$ cat src/rtl/fetch_seq.sv
// Fetch stage of the sequential Y86 core: holds the PC, reads an instruction one byte
// at a time from byte-wide instruction memory and splits it into icode/ifun/rA/rB/valC/valP.
module fetch_seq #(
    parameter logic [31:0] RESET_PC  = 32'h0,
    parameter int          IMEM_SIZE = 4096
) (
    input  logic        clk,
    input  logic        rst_n,
    input  logic [31:0] new_pc,
    input  logic        pc_load,
    output logic        mem_req,
    output logic [31:0] mem_addr,
    input  logic        mem_ack,
    input  logic [7:0]  mem_rdata,
    output logic [31:0] pc,
    output logic [3:0]  icode,
    output logic [3:0]  ifun,
    output logic [3:0]  rA,
    output logic [3:0]  rB,
    output logic [31:0] valC,
    output logic [31:0] valP,
    output logic        instr_valid,
    output logic [2:0]  stat,
    output logic [1:0]  dbgState
);

    // Handshake: a byte transfers on every rising edge where mem_req && mem_ack are both high;
    // mem_addr is held stable from the first cycle of mem_req until that transfer happens.

    typedef enum logic [1:0] {
        REQ  = 2'd0,
        DONE = 2'd1,
        STOP = 2'd2
    } fetchState_t;

    localparam logic [31:0] IMEM_LIMIT = 32'(IMEM_SIZE);
    localparam logic [2:0]  STAT_AOK   = 3'd1;
    localparam logic [2:0]  STAT_HLT   = 3'd2;
    localparam logic [2:0]  STAT_ADR   = 3'd3;
    localparam logic [2:0]  STAT_INS   = 3'd4;

    fetchState_t state;
    fetchState_t stateNext;
    logic [2:0]  byteIdx;
    logic [31:0] byteAddr;
    logic        adrFault;
    logic        take;
    logic        badCode;
    logic [2:0]  curLen;
    logic        lastByte;
    logic        regByte;
    logic        constByte;
    logic [1:0]  constSlot;

    function automatic logic [2:0] lenOf(input logic [3:0] code);
        logic [2:0] len;
        len = 3'd1;
        case (code)
            4'h0, 4'h1, 4'h9:       len = 3'd1;
            4'h2, 4'h6, 4'hA, 4'hB: len = 3'd2;
            4'h3, 4'h4, 4'h5:       len = 3'd6;
            4'h7, 4'h8:             len = 3'd5;
            default:                len = 3'd1;
        endcase
        return len;
    endfunction

    assign byteAddr = pc + {29'd0, byteIdx};
    assign adrFault = (byteAddr >= IMEM_LIMIT);
    assign take     = mem_req && mem_ack;

    // Byte 0 is still on the bus, so its length comes from mem_rdata rather than icode.
    assign badCode  = (byteIdx == 3'd0) && (mem_rdata[7:4] > 4'hB);
    assign curLen   = (byteIdx == 3'd0) ? lenOf(mem_rdata[7:4]) : lenOf(icode);
    assign lastByte = (byteIdx == (curLen - 3'd1));

    assign regByte   = (byteIdx == 3'd1) && ((curLen == 3'd2) || (curLen == 3'd6));
    assign constByte = ((curLen == 3'd6) && (byteIdx >= 3'd2)) ||
                       ((curLen == 3'd5) && (byteIdx >= 3'd1));
    assign constSlot = (curLen == 3'd6) ? 2'(byteIdx - 3'd2) : 2'(byteIdx - 3'd1);

    // State register
    always_ff @(posedge clk or negedge rst_n) begin
        if (!rst_n) begin
            state <= REQ;
        end else begin
            state <= stateNext;
        end
    end

    // Next-state logic
    always_comb begin
        stateNext = state;
        case (state)
            REQ: begin
                if (adrFault) begin
                    stateNext = STOP;
                end else if (take) begin
                    if (badCode) begin
                        stateNext = STOP;
                    end else if (lastByte) begin
                        stateNext = DONE;
                    end
                end
            end
            DONE: begin
                if (icode == 4'h0) begin
                    stateNext = STOP;
                end else if (pc_load) begin
                    stateNext = REQ;
                end
            end
            STOP:    stateNext = STOP;
            default: stateNext = STOP;
        endcase
    end

    // Output logic; the request drops with rst_n so an in-flight fetch aborts immediately.
    always_comb begin
        mem_req  = 1'b0;
        mem_addr = byteAddr;
        dbgState = state;
        if (state == REQ && !adrFault && rst_n) begin
            mem_req = 1'b1;
        end
    end

    // Datapath: PC, byte counter, decoded fields and status
    always_ff @(posedge clk or negedge rst_n) begin
        if (!rst_n) begin
            pc          <= RESET_PC;
            byteIdx     <= 3'd0;
            icode       <= 4'h0;
            ifun        <= 4'h0;
            rA          <= 4'hF;
            rB          <= 4'hF;
            valC        <= 32'h0;
            valP        <= RESET_PC;
            instr_valid <= 1'b0;
            stat        <= STAT_AOK;
        end else begin
            case (state)
                REQ: begin
                    if (adrFault) begin
                        stat <= STAT_ADR;
                    end else if (take) begin
                        byteIdx <= byteIdx + 3'd1;
                        if (byteIdx == 3'd0) begin
                            icode <= mem_rdata[7:4];
                            ifun  <= mem_rdata[3:0];
                        end
                        if (badCode) begin
                            stat        <= STAT_INS;
                            instr_valid <= 1'b1;
                        end else begin
                            if (regByte) begin
                                rA <= mem_rdata[7:4];
                                rB <= mem_rdata[3:0];
                            end
                            if (constByte) begin
                                valC[{constSlot, 3'b000} +: 8] <= mem_rdata;
                            end
                            if (lastByte) begin
                                valP        <= pc + {29'd0, curLen};
                                instr_valid <= 1'b1;
                            end
                        end
                    end
                end
                DONE: begin
                    if (icode == 4'h0) begin
                        stat <= STAT_HLT;
                    end else if (pc_load) begin
                        pc          <= new_pc;
                        byteIdx     <= 3'd0;
                        icode       <= 4'h0;
                        ifun        <= 4'h0;
                        rA          <= 4'hF;
                        rB          <= 4'hF;
                        valC        <= 32'h0;
                        valP        <= new_pc;
                        instr_valid <= 1'b0;
                    end
                end
                default: begin
                end
            endcase
        end
    end

endmodule
$ cat config.mk
export PLATFORM = ihp-sg13g2
export DESIGN_NAME = fetch_seq
export DESIGN_NICKNAME = d
export VERILOG_FILES = /design/src/rtl/fetch_seq.sv
export SDC_FILE = /design/constraint.sdc
export NUM_CORES = 1
export LEC_CHECK = 0
export BUFFER_PORTS_ARGS = -buffer_cell sg13g2_buf_4
export CAP_MARGIN = 5
export CORE_MARGIN = 20
export CORE_UTILIZATION = 40
export CTS_CLUSTER_DIAMETER = 50
export DETAILED_ROUTE_END_ITERATION = 7
export PLACE_DENSITY_LB_ADDON = 0.08
export SYNTH_ARGS = -nofsm -noshare
export SYNTH_HDL_FRONTEND = slang
export SYNTH_SLANG_ARGS = --single-unit
$ cat constraint.sdc
create_clock -name clk -period 2.2 [get_ports clk]
set_clock_uncertainty 0.1 [all_clocks]
set_input_delay 0.11 -clock clk [delete_from_list [all_inputs] [get_ports clk]]
set_output_delay 0.11 -clock clk [all_outputs]
set_load 0.01 [all_outputs]
# Yosys cells after proc, flatten, opt, wreduce, memory -nomap -nowiden
# Memory sizes are Yosys's and may differ from the RTL's.
# Cells that the tools add are included.
# word_totals
ff_bits,121
mem_bits_ro,96
input_bits,44
out_inout_bits,151
n_memories,2
# op_classes
add_sub_neg,7
magnitude_cmp,4
n_eq_ne,21
shifts,2
muxes,64
bitwise,1
reduce_logical,23
# memory_table
memory,words,width,read_ports,rd_ports_with_merged_regs,wr,line_no,source
(no name shown),16,3,1,0,0,58,case (code)
(no name shown),16,3,1,0,0,58,
# op_table
operator,count
2-to-1 mux 32 bit,12
one-hot mux 32 bit (2 select lines),2
2-to-1 mux 4 bit,18
adder 32 x 3 -> 32 bit,2
bitwise mux 32 bit,1
>= comparator 32 x 13 -> 1 bit (second input constant),1
one-hot mux 4 bit (2 select lines),4
variable shift 8 x 7 -> 32 bit (first input constant),1
indexed part select 8 x 7 -> 32 bit,1
2-to-1 mux 3 bit,9
AND reduction 7 bit,3
!= test 2 bit (second input constant),10
2-to-1 mux 2 bit,7
!= test 3 bit (second input constant),4
one-hot mux 3 bit (2 select lines),2
AND reduction 6 bit,2
logical AND 1 bit,7
2-to-1 mux 1 bit,7
negator 5 -> 7 bit,1
== test 3 bit (second input constant),2
AND reduction 3 bit,2
AND reduction 5 bit,1
greater-than comparator 4 bit (second input constant),1
logical NOT 4 bit,1
other kinds (20),21

# Longest topological paths before layout
# Gate-level depths: netlist (run 1).
# depth
ltp_word,12
ltp_mapped,15
depth_no_buf,8

# Worst setup path before layout (run 1)
# OpenSTA, ideal clock, no wires.
# synth_timing
path_kind,flip-flop to flip-flop
start,reg pc[18]
end,reg valP[30]
setup_ns,0.122
arrival_ns,1.979
t_required_ns,1.978
slack_ns,-0.001
path_stages_with_launch,15
n_path_buf,6
path_cell_list,dfrbpq_1 -> buf_4 -> nand4_1 -> buf_4 -> nor4_1 -> and3_1 -> buf_1 -> mux2_1 -> o21ai_1 -> and4_1 -> buf_4 -> a21o_1 -> buf_8 -> buf_4 -> mux2_1
# synth_between
elab_chain_cells,9
elab_cells_between_ends,16
classes_between,2 x add/sub; 1 x order compare; 2 x eq/ne; 6 x mux; 5 x reduce/logical
# synth_rtl
item,line_no,source
start: declaration,15,"output logic [31:0] pc,"
start signal: assignment,174,pc <= new_pc;
adder 32 x 3 -> 32 bit,68,"assign byteAddr = pc + {29'd0, byteIdx};"
>= comparator 32 x 13 -> 1 bit,69,assign adrFault = (byteAddr >= IMEM_LIMIT);
logical NOT 1 bit,123,if (state == REQ && !adrFault && rst_n) begin
logical AND 1 bit (2 in series),123,
2-to-1 mux 1 bit,123,
logical AND 1 bit,70,assign take = mem_req && mem_ack;
!= test 2 bit (no source line),-,
AND reduction 7 bit (no source line),-,
end signal: assignment,164,"valP <= pc + {29'd0, curLen};"
end signal: assignment,181,valP <= new_pc;
end: declaration,21,"output logic [31:0] valP,"
# Several ways; a longest one is shown, not always the timed one. The select of a mux whose other input is x is not followed.
# A chain may end at the register's enable or synchronous reset.

# Worst setup path in the final report (run 1)
# layout_timing
start,reg pc[11]
end,out mem_req
# layout_between
elab_chain_cells,6
# layout_rtl
item,line_no,source
adder 32 x 3 -> 32 bit,68,
>= comparator 32 x 13 -> 1 bit,69,
logical NOT 1 bit,123,
logical AND 1 bit (2 in series),123,
2-to-1 mux 1 bit,123,
end: declaration,11,"output logic mem_req,"
# Every way passes these cells.

==> results.py, run 1 <==
metrics = {
    "status": {
        "status": "finished with violations",
        "violations": "max-fanout violations, negative setup slack",
    },
    "grt": {
        "grt_overflow": 0,
        "grt_pass1_wl_mm": 63.7,
        "grt_max_degree": 17,
        "grt_pass1_vias": 8732,
        "track_usage_pct": 10.3,
        "antenna_found_initial": 0,
    },
    "setup_path": {
        "crit_buf_inv": 3,
        "worstSetupPathType": "reg2out",
        "cp_slowest_stage_delay_ns": 0.21,
        "cp_data_arrival_time_ns": 2.18,
        "start_kind": "flip-flop",
        "crit_chain": "nand4_1 > nor4_2 > buf_2 > nand4_1 > mux2_1 > a21oi_2 > and4_2 > buf_8 > and2_1 > and3_1 > buf_8",
        "end_kind": "output pin",
        "slowest_stage": "nor4_2",
        "crit_cells": 11,
        "worstPathRequired_ns": 1.99,
        "rr_worst_depth": 13,
        "path_max_fanout": 2,
        "crit_family": "simple AND/OR/NAND/NOR gates",
    },
    "sta": {
        "worst_slack_ns": -0.189,
        "maxSlewHeadroom_pct": 84.3,
        "slew_viol_final": 0,
        "grt_setup_unrepaired": "true",
        "drv_fanout": 1,
        "fin_crit_ns": 2.39,
        "worst_pin_slew_ns": 0.394,
        "fmax_ghz": 0.419,
        "fin_crit_sh_pct": 109,
        "setup_tns_ns": -2.95,
        "finalSetupViolCount": 50,
        "hold_viol": 0,
    },
    "placed_design": {
        "portBuffers": 194,
        "gp_congestion": 0.538,
        "dp_cells": 1251,
        "dp_hpwl_mm": 32.8,
    },
    "cells_and_area": {
        "fillers": 1976,
        "final_common_cell": "buf_4",
        "regArea_sq_um": 5930,
        "multi_input_area_sq_um": 7390,
        "layout_common_cells": "buf_4 (202), buf_1 (171), dfrbpq_1 (119), nand3_1 (88), inv_1 (86)",
        "antennaDiodeCount": 0,
        "fin_cells": 1389,
        "area_growth_syn_to_layout_pct": 42.5,
        "drive_gt1_share_pct": 24.2,
        "fin_nets": 1428,
    },
    "detailed_routing": {
        "num_vias": 8339,
        "drt_wl_total_mm": 42.0,
        "drt-pass1-iter-count": 4,
        "drtAntennaViolNets": 0,
        "viasPerCell": 6.00,
        "post_drt_wl_per_cell_microns": 30.2,
        "drc": 0,
        "drtIter0Drc": 448,
    },
    "die": {
        "die_area_sq_um": 54000,
        "rows": 50,
        "core_sq_um": 36300,
        "fp.dieH_microns": 232,
        "die_w_microns": 232,
        "nWellTaps": 0,
        "initial_core_util_pct": 40.8,
        "boundaryPins": 195,
    },
    "logic_synthesis": {
        "synth.yosys.seq_area_share_pct": 40.0,
        "synth_xor_xnor_area_share_pct": 5.69,
        "syn_avg_cell_area_sq_um": 15.2,
        "synth_mux_area_share_pct": 5.51,
        "syn_area_sq_um": 14800,
        "ys_seq_elements": 121,
        "synth_comb_area_leader": "simple AND/OR/NAND/NOR gates",
        "yosysWarnings": 1,
        "syn-num-nets": 1019,
        "synth_cell_types": 31,
        "synth_area_leaders": "dfrbpq_1 (40%), mux2_1 (5.5%), a221oi_1 (5.4%)",
        "synth_top_area_cell": "dfrbpq_1",
        "syn_inst": 975,
        "synth-compound-area-share_pct": 11.6,
        "synth-simple-area-share_pct": 26.5,
        "yosys.area.top_type_share_pct": 40.0,
    },
    "clocking": {
        "clk_latency_ns": 0.37,
        "cts-root-buf": "buf_8",
        "clock_sinks": 121,
        "cts_tree": "done",
        "cts_max_path_buffers": 3,
        "cts-buffers-inserted": 49,
        "htreeDepth": 5,
        "clk_pin_slew_ns": 0.02,
    },
    "power": {
        "power_density_nw_per_um2": 285,
        "ir_drop_mv": 8.61,
        "p_leak_nw": 1120,
        "finalPower_mw": 6.02,
    },
    "hold_path": {
        "hold_depth": 4,
        "hold_path_class": "in2reg",
    },
    "flow_run": {
        "maxCapViolCount": 0,
    },
}
## metrics by stage
| step | setup slack (ns) | util [%] | instance area, sq um | hold WS [ns] |
|---|---|---|---|---|
| floorplan | 0.0351 | - | 14800 | 0.106 |
| global placement | -0.113 | 50.2 | 18200 | 0.177 |
| detailed placement | -0.126 | 50.2 | 18200 | 0.180 |
| CTS | -0.157 | 57.4 | 20800 | 0.0470 |
| global route | -0.337 | 58.1 | 21100 | 0.0601 |
| finish | -0.189 | 58.1 | 21100 | 0.0587 |
## flip-flops by register name (all words and copies together), names as in the netlist
name,cells
rA,4
byteIdx,3
icode,4
stat,3
pc,32
valP,32
instr_valid,1
rB,4
dbgState,2
valC,32
ifun,4
## cells by family (layout without fill, tap and decap cells)
kind of cell	after synthesis	after routing
AOI/OAI and AO/OA	147	147
xor gates and xnor gates	58	58
buffers and inverters	196	610
DFF	121	121
muxes	45	45
and+or+nand+nor	408	408
## metal layers
metal	global-route usage, %	routed length [microns]	up-vias
Metal2	25.5	22000	3828
Metal5	0	0	-
Metal3	16.3	18800	183
Metal4	0.161	1190	0
Metal1	-	-	4328
## repair_timing
action	4_1_cts	5_1_grt
gates cloned	0	0
setup endpoints to repair	84	105
pin swaps	19	24
resized for setup	31	29
hold buffers	40	0
endpoints found under the hold margin	95	0
setup buffers	33	16
## cell type report
class / count / area share [%]
clock buffer: 49 / 7.13
clock inverter: 7 / 0.181
inverter: 79 / 2.04
multi-input combinational: 658 / 35.0
sequential: 121 / 28.1
timing repair buffer: 475 / 27.5
## tightest hold or removal path, delay by kind of cell
family                 cells  cell delay, ns
buffers and inverters      1            0.08
AO/OA/AOI/OAI              1            0.06
AND/OR/NAND/NOR            2            0.23
## report_power, final
| part | total (mW) | internal (mW) | switching [mW] |
|---|---|---|---|
| clock | 3.06 | 2.16 | 0.900 |
| combinational | 0.168 | 0.0868 | 0.0811 |
| sequential | 2.79 | 2.79 | 0 |
## cell usage after synthesis
cell type,count
mux2_1,45
xnor2_1,50
nand2b_1,6
a21o_1,21
and3_1,5
nand3b_1,52
a22oi_1,6
o21ai_1,52
xor2_1,8
buf_2,19
or2_1,10
buf_8,9
buf_4,17
a221oi_1,55
nor4_2,4
nor4_1,16
or3_1,3
nor3_1,15
nand2_1,79
nor2b_1,7
nand3_1,88
or4_1,2
inv_1,79
nor2_1,47
dfrbpq_1,121
nand4_1,36
a21oi_1,13
nor3_2,3
and4_1,9
buf_1,72
and2_1,26
## worst paths after layout
kind / from / endpoint / slack [ns]
worst max-delay path: pc[11] / mem_req / -0.19
worst min-delay path: pc_load / pc[27] / 0.06
worst max register to register: pc[11] / valC[8] / -0.11
worst min register to register: valP[15] / valP[15] / 0.20
max in group asynchronous: rst_n / pc[9] / 0.72
min in group asynchronous: rst_n / valC[2] / 0.22
Power figures use the tool's default switching activity.
==> run 2, diff against run 1 <==
--- a/config.mk
+++ b/config.mk
@@ -6,7 +6,6 @@
 export NUM_CORES = 1
 export LEC_CHECK = 0
 export BUFFER_PORTS_ARGS = -buffer_cell sg13g2_buf_4
-export CAP_MARGIN = 5
 export CORE_MARGIN = 20
 export CORE_UTILIZATION = 40
 export CTS_CLUSTER_DIAMETER = 50
==> constraint.sdc (replaced) <==
create_clock -name clk -period 2.2 [get_ports clk]
set_clock_uncertainty 0.1 [all_clocks]
set_input_delay 0.22 -clock clk [delete_from_list [all_inputs] [get_ports clk]]
set_output_delay 0.22 -clock clk [all_outputs]
set_load 0.01 [all_outputs]
==> results.py, run 2 (synthesis results as in run 1) <==
metrics = {
    "status": {
        "status": "finished with violations",
        "violations": "max-fanout violations, negative setup slack",
    },
    "setup_path": {
        "r2r_setup_slack_ns": -0.04,
        "worstSetupPathType": "reg2out",
        "end_kind": "output pin",
        "crit_chain": "buf_8 > and4_1 > nand4_1 > buf_1 > buf_2 > nor4_2 > a21oi_1 > nor3_2 > and4_2 > buf_8 > and2_1 > and3_1 > buf_8",
        "cp_data_arrival_time_ns": 2.14,
        "crit_family": "simple AND/OR/NAND/NOR gates",
        "path_max_fanout": 6,
        "crit_top_cell": "buf_8",
        "endpoint": "mem_req",
        "crit_path_start": "pc[12]",
        "slowest_stage": "and4_2",
        "cp_slowest_stage_delay_ns": 0.22,
        "crit_buf_inv": 5,
        "rr_worst_depth": 15,
        "reg2reg_from": "pc[12]",
        "crit_cells": 13,
        "start_kind": "flip-flop",
        "worstPathRequired_ns": 1.88,
        "rr_endpoint": "icode[2]",
    },
    "detailed_routing": {
        "post_drt_wl_per_cell_microns": 29.9,
        "drtAntennaViolNets": 0,
        "drtIter0Drc": 494,
        "num_vias": 8490,
        "drt_wl_total_mm": 41.7,
        "drt-pass1-iter-count": 7,
        "viasPerCell": 6.09,
        "drc": 0,
    },
    "die": {
        "core_sq_um": 36300,
        "nWellTaps": 0,
        "rows": 50,
        "initial_core_util_pct": 40.8,
        "fp.dieH_microns": 232,
        "boundaryPins": 195,
        "die_area_sq_um": 54000,
        "die_w_microns": 232,
    },
    "placed_design": {
        "dp_hpwl_mm": 32.5,
        "portBuffers": 194,
        "gp_congestion": 0.539,
        "dp_cells": 1246,
    },
    "sta": {
        "fin_crit_sh_pct": 112,
        "worst_pin_slew_ns": 0.355,
        "holdWs_ns": 0.0486,
        "finalSetupViolCount": 51,
        "grt_setup_unrepaired": "true",
        "fmax_ghz": 0.406,
        "drv_fanout": 1,
        "maxSlewHeadroom_pct": 85.9,
        "hold_viol": 0,
        "worst_slack_ns": -0.265,
        "slew_viol_final": 0,
        "fin_crit_ns": 2.46,
    },
    "hold_path": {
        "min_from": "new_pc[24]",
        "hold_path_class": "in2reg",
    },
    "power": {
        "clkPwrFrac_pct": 51.0,
        "power_density_nw_per_um2": 284,
        "switching_share_pct": 16.2,
        "p_leak_nw": 1110,
        "power_frac_comb_pct": 2.5,
        "p_int_mw": 5.02,
        "power_switching_uw": 972,
        "ir_drop_mv": 7.30,
        "seqPwrFrac_pct": 46.5,
        "finalPower_mw": 5.99,
    },
    "cells_and_area": {
        "biggestRegsByFlops": "pc x32, valC x32, valP x32",
        "drive_gt1_share_pct": 25.2,
        "layout_common_cells": "buf_4 (200), buf_1 (187), dfrbpq_1 (111), nand3_1 (88), inv_1 (86)",
        "final_common_cell": "buf_4",
        "fin_cells": 1395,
        "antennaDiodeCount": 0,
        "fin_nets": 1434,
        "post-route-util_pct": 58.1,
        "area_growth_syn_to_layout_pct": 42.4,
    },
    "clocking": {
        "clock_sinks": 121,
        "clk_latency_ns": 0.37,
        "cts_tree": "done",
        "htreeDepth": 5,
        "cts_max_path_buffers": 3,
        "cts-buffers-inserted": 49,
        "cts-root-buf": "buf_8",
        "clk_pin_slew_ns": 0.02,
    },
    "grt": {
        "grt_max_degree": 17,
        "grt_overflow": 0,
        "grt_pass1_vias": 8749,
        "track_usage_pct": 10.2,
        "antenna_found_initial": 0,
        "grt_pass1_wl_mm": 63.4,
    },
    "flow_run": {
        "maxCapViolCount": 0,
    },
}
## run 2: worst reg2reg max path: stages, from the launching register on
cell	delay [ns]
dfrbpq_2	0.20
buf_8	0.08
and4_1	0.17
nand4_1	0.18
buf_1	0.12
buf_2	0.08
nor4_2	0.14
a21oi_1	0.08
nor3_2	0.09
and4_2	0.22
buf_1	0.12
buf_8	0.11
buf_8	0.08
buf_1	0.11
a221oi_1	0.09
nand3b_1	0.12
## run 2: cell type report
type,count,area (sq um)
Multi-Input combinational cell,658,7400
Timing Repair Buffer,481,5770
Clock inverter,7,38.1
Fill cell,1997,15200
Inverter,79,430
Clock buffer,49,1500
Sequential cell,121,5950
## run 2: how the worst min path moves through the flow
stage	to	depth (start not counted)
after global placement	instr_valid	2
after CTS	valP[24]	4
after floorplan	instr_valid	2
final	valP[24]	4
after detailed placement	valP[14]	2
after global routing	pc[24]	4
## run 2: timing repair
item                                   in CTS  in global routing
endpoints found under the hold margin      51                  0
setup endpoints to repair                  89                106
setup buffers                              57                 24
gates resized for setup                    55                 39
hold buffers                               25                  0
pin swaps                                  22                 48
cloned                                      0                  0
## run 2: metrics by stage
stage	TNS, ns	worst slack, ns	cell area (sq um)
final	-1.12	-0.265	21100
after detailed placement	-6.09	-0.123	18100
after CTS	-0.541	-0.216	20800
after global routing	-11.38	-0.376	21100
after floorplan	0	0.0351	14800
after global placement	-2.58	-0.0817	18100
## run 2: routing by layer
metal   GRT usage [%]  up-vias  wire length (microns)
Metal1              -     4336                      -
Metal2           25.0     3942                  21300
Metal3           16.4      212                  19000
Metal4          0.274        0                   1460
Metal5              0        -                      0
## run 2: power groups by stage
stage	registers, mW	clock network, mW	logic (mW)
floorplan	2.81	0	0.0239
global placement	2.81	0	0.120
detailed placement	2.81	0	0.120
CTS	2.79	3.08	0.149
global route	2.79	3.19	0.161
finish	2.79	3.06	0.148
==> run 3, diff against run 2 <==
--- a/config.mk
+++ b/config.mk
@@ -11,6 +11,7 @@
 export CTS_CLUSTER_DIAMETER = 50
 export DETAILED_ROUTE_END_ITERATION = 7
 export PLACE_DENSITY_LB_ADDON = 0.08
+export REMOVE_ABC_BUFFERS = 1
 export SYNTH_ARGS = -nofsm -noshare
 export SYNTH_HDL_FRONTEND = slang
 export SYNTH_SLANG_ARGS = --single-unit
==> results.py, run 3 (synthesis results as in run 1) <==
metrics = {
    "cells_and_area": {
        "regArea_sq_um": 5930,
        "fillers": 1974,
        "biggestRegsByFlops": "pc x32, valC x32, valP x32",
        "area_growth_syn_to_layout_pct": 42.3,
        "layout_common_cells": "buf_4 (204), buf_1 (170), dfrbpq_1 (117), nand3_1 (88), inv_1 (86)",
        "multi_input_area_sq_um": 7410,
        "antennaDiodeCount": 0,
        "final_common_cell": "buf_4",
        "post-route-util_pct": 58.1,
        "drive_gt1_share_pct": 25.5,
        "fin_nets": 1417,
    },
    "setup_path": {
        "path_max_fanout": 7,
        "cp_slowest_stage_delay_ns": 0.23,
        "crit_top_cell": "buf_4",
        "worstPathRequired_ns": 1.88,
        "cp_data_arrival_time_ns": 2.13,
        "slowest_stage": "dfrbpq_1",
        "crit_path_start": "byteIdx[0]",
        "crit_chain": "a22oi_1 > o21ai_1 > buf_4 > buf_1 > nand4_1 > mux2_1 > a21oi_2 > and4_2 > buf_8 > and2_1 > and3_1 > buf_4",
        "end_kind": "output pin",
        "start_kind": "flip-flop",
        "worstSetupPathType": "reg2out",
        "reg2reg_from": "pc[11]",
    },
    "clocking": {
        "htreeDepth": 5,
        "clk_pin_slew_ns": 0.03,
        "clk_latency_ns": 0.37,
        "cts_max_path_buffers": 3,
        "cts-root-buf": "buf_8",
        "cts-buffers-inserted": 49,
        "cts_tree": "done",
        "clock_sinks": 121,
    },
    "hold_path": {
        "min_from": "new_pc[18]",
        "hold_path_class": "in2reg",
    },
    "placed_design": {
        "dp_hpwl_mm": 31.9,
        "gp_congestion": 0.543,
        "portBuffers": 194,
    },
    "power": {
        "ir_drop_mv": 6.51,
        "switching_share_pct": 16.3,
        "clkPwrFrac_pct": 51.2,
        "power_switching_uw": 976,
        "seqPwrFrac_pct": 46.5,
        "power_frac_comb_pct": 2.4,
        "finalPower_mw": 5.99,
        "power_density_nw_per_um2": 284,
        "p_int_mw": 5.02,
        "p_leak_nw": 1130,
    },
    "grt": {
        "grt_max_degree": 17,
        "antenna_found_initial": 0,
        "grt_overflow": 0,
        "grt_pass1_wl_mm": 62.9,
        "track_usage_pct": 10.1,
        "grt_pass1_vias": 8742,
    },
    "sta": {
        "hold_viol": 0,
        "fin_crit_ns": 2.45,
        "fmax_ghz": 0.408,
        "worst_slack_ns": -0.251,
        "grt_setup_unrepaired": "true",
        "slew_viol_final": 0,
        "worst_pin_slew_ns": 0.369,
        "fin_crit_sh_pct": 111,
        "drv_fanout": 1,
        "finalSetupViolCount": 88,
        "maxSlewHeadroom_pct": 85.3,
        "holdWs_ns": 0.0495,
    },
    "detailed_routing": {
        "drt_wl_total_mm": 41.4,
        "drc": 0,
        "drtAntennaViolNets": 0,
        "drtIter0Drc": 511,
        "post_drt_wl_per_cell_microns": 30.0,
        "drt-pass1-iter-count": 4,
        "wl_metal3_mm": 19.9,
        "num_vias": 8342,
        "drt-metal2-wl_mm": 20.5,
        "viasPerCell": 6.05,
        "wl_metal4_mm": 1.06,
    },
    "die": {
        "nWellTaps": 0,
        "core_sq_um": 36300,
        "die_area_sq_um": 54000,
        "rows": 50,
        "die_w_microns": 232,
        "fp.dieH_microns": 232,
        "boundaryPins": 195,
        "initial_core_util_pct": 40.8,
    },
    "status": {
        "violations": "max-fanout violations, negative setup slack",
        "status": "finished with violations",
    },
    "flow_run": {
        "maxCapViolCount": 0,
    },
}
==> run 3: power groups by stage <==
| stage | registers [mW] | clock network, mW | logic, mW |
|---|---|---|---|
| final | 2.79 | 3.07 | 0.142 |
| after global routing | 2.78 | 3.22 | 0.153 |
| after CTS | 2.79 | 3.09 | 0.143 |
| after detailed placement | 2.81 | 0 | 0.118 |
| after global placement | 2.81 | 0 | 0.118 |
| after floorplan | 2.81 | 0 | 0.00771 |
==> run 3: area by class of cell <==
class | count | area share [%]
multi-input cells | 658 | 35.2
flip-flops and latches | 121 | 28.2
repair buffers | 464 | 27.3
clock buffers | 49 | 7.14
inverters | 79 | 2.04
clock inverters | 7 | 0.181
==> run 3: worst paths after layout <==
kind                                 end  slack, ns  depth (start not counted)
worst max-delay path             mem_req      -0.25                         12
worst min-delay path            valP[18]       0.05                          4
worst max register to register     rA[1]      -0.14                         21
worst min register to register  valP[15]       0.20                          2
max in group asynchronous       valC[19]       0.93                          6
min in group asynchronous        valP[0]       0.12                          2
==> run 3: critical path: cells and delay by family (launching register included) <==
family	cells	cell delay (ns)
DFF	1	0.23
and+or+nand+nor	4	0.61
AOI/OAI and AO/OA	3	0.32
buffers and inverters	4	0.42
muxes	1	0.18
==> run 3: timing repair <==
action / 4_1_cts / 5_1_grt
setup buffers: 23 / 30
hold buffers: 21 / 0
gates cloned: 0 / 0
resized for setup: 31 / 65
endpoints found under the setup margin: 74 / 112
endpoints found under the hold margin: 43 / 0
pin swaps: 15 / 54
==> run 3: per-layer routing <==
metal	GRT usage, %	vias up	part of all wire [%]
Metal3	17.3	189	48
Metal2	23.9	3833	49
Metal5	0	-	0
Metal4	0	0	2.6
Metal1	-	4320	-
==> run 3: per-stage QoR <==
stage          setup WS (ns)  TNS [ns]  instances  area, sq um
2_1_floorplan          -1.76   -149.58        858        13700
3_3_place_gp         -0.0902     -2.95       1256        18300
3_5_place_dp         -0.0616     -2.04       1256        18300
4_1_cts               -0.234     -6.74       1356        20500
5_1_grt               -0.404    -22.95       1378        21100
6_report              -0.251     -6.97       1378        21100
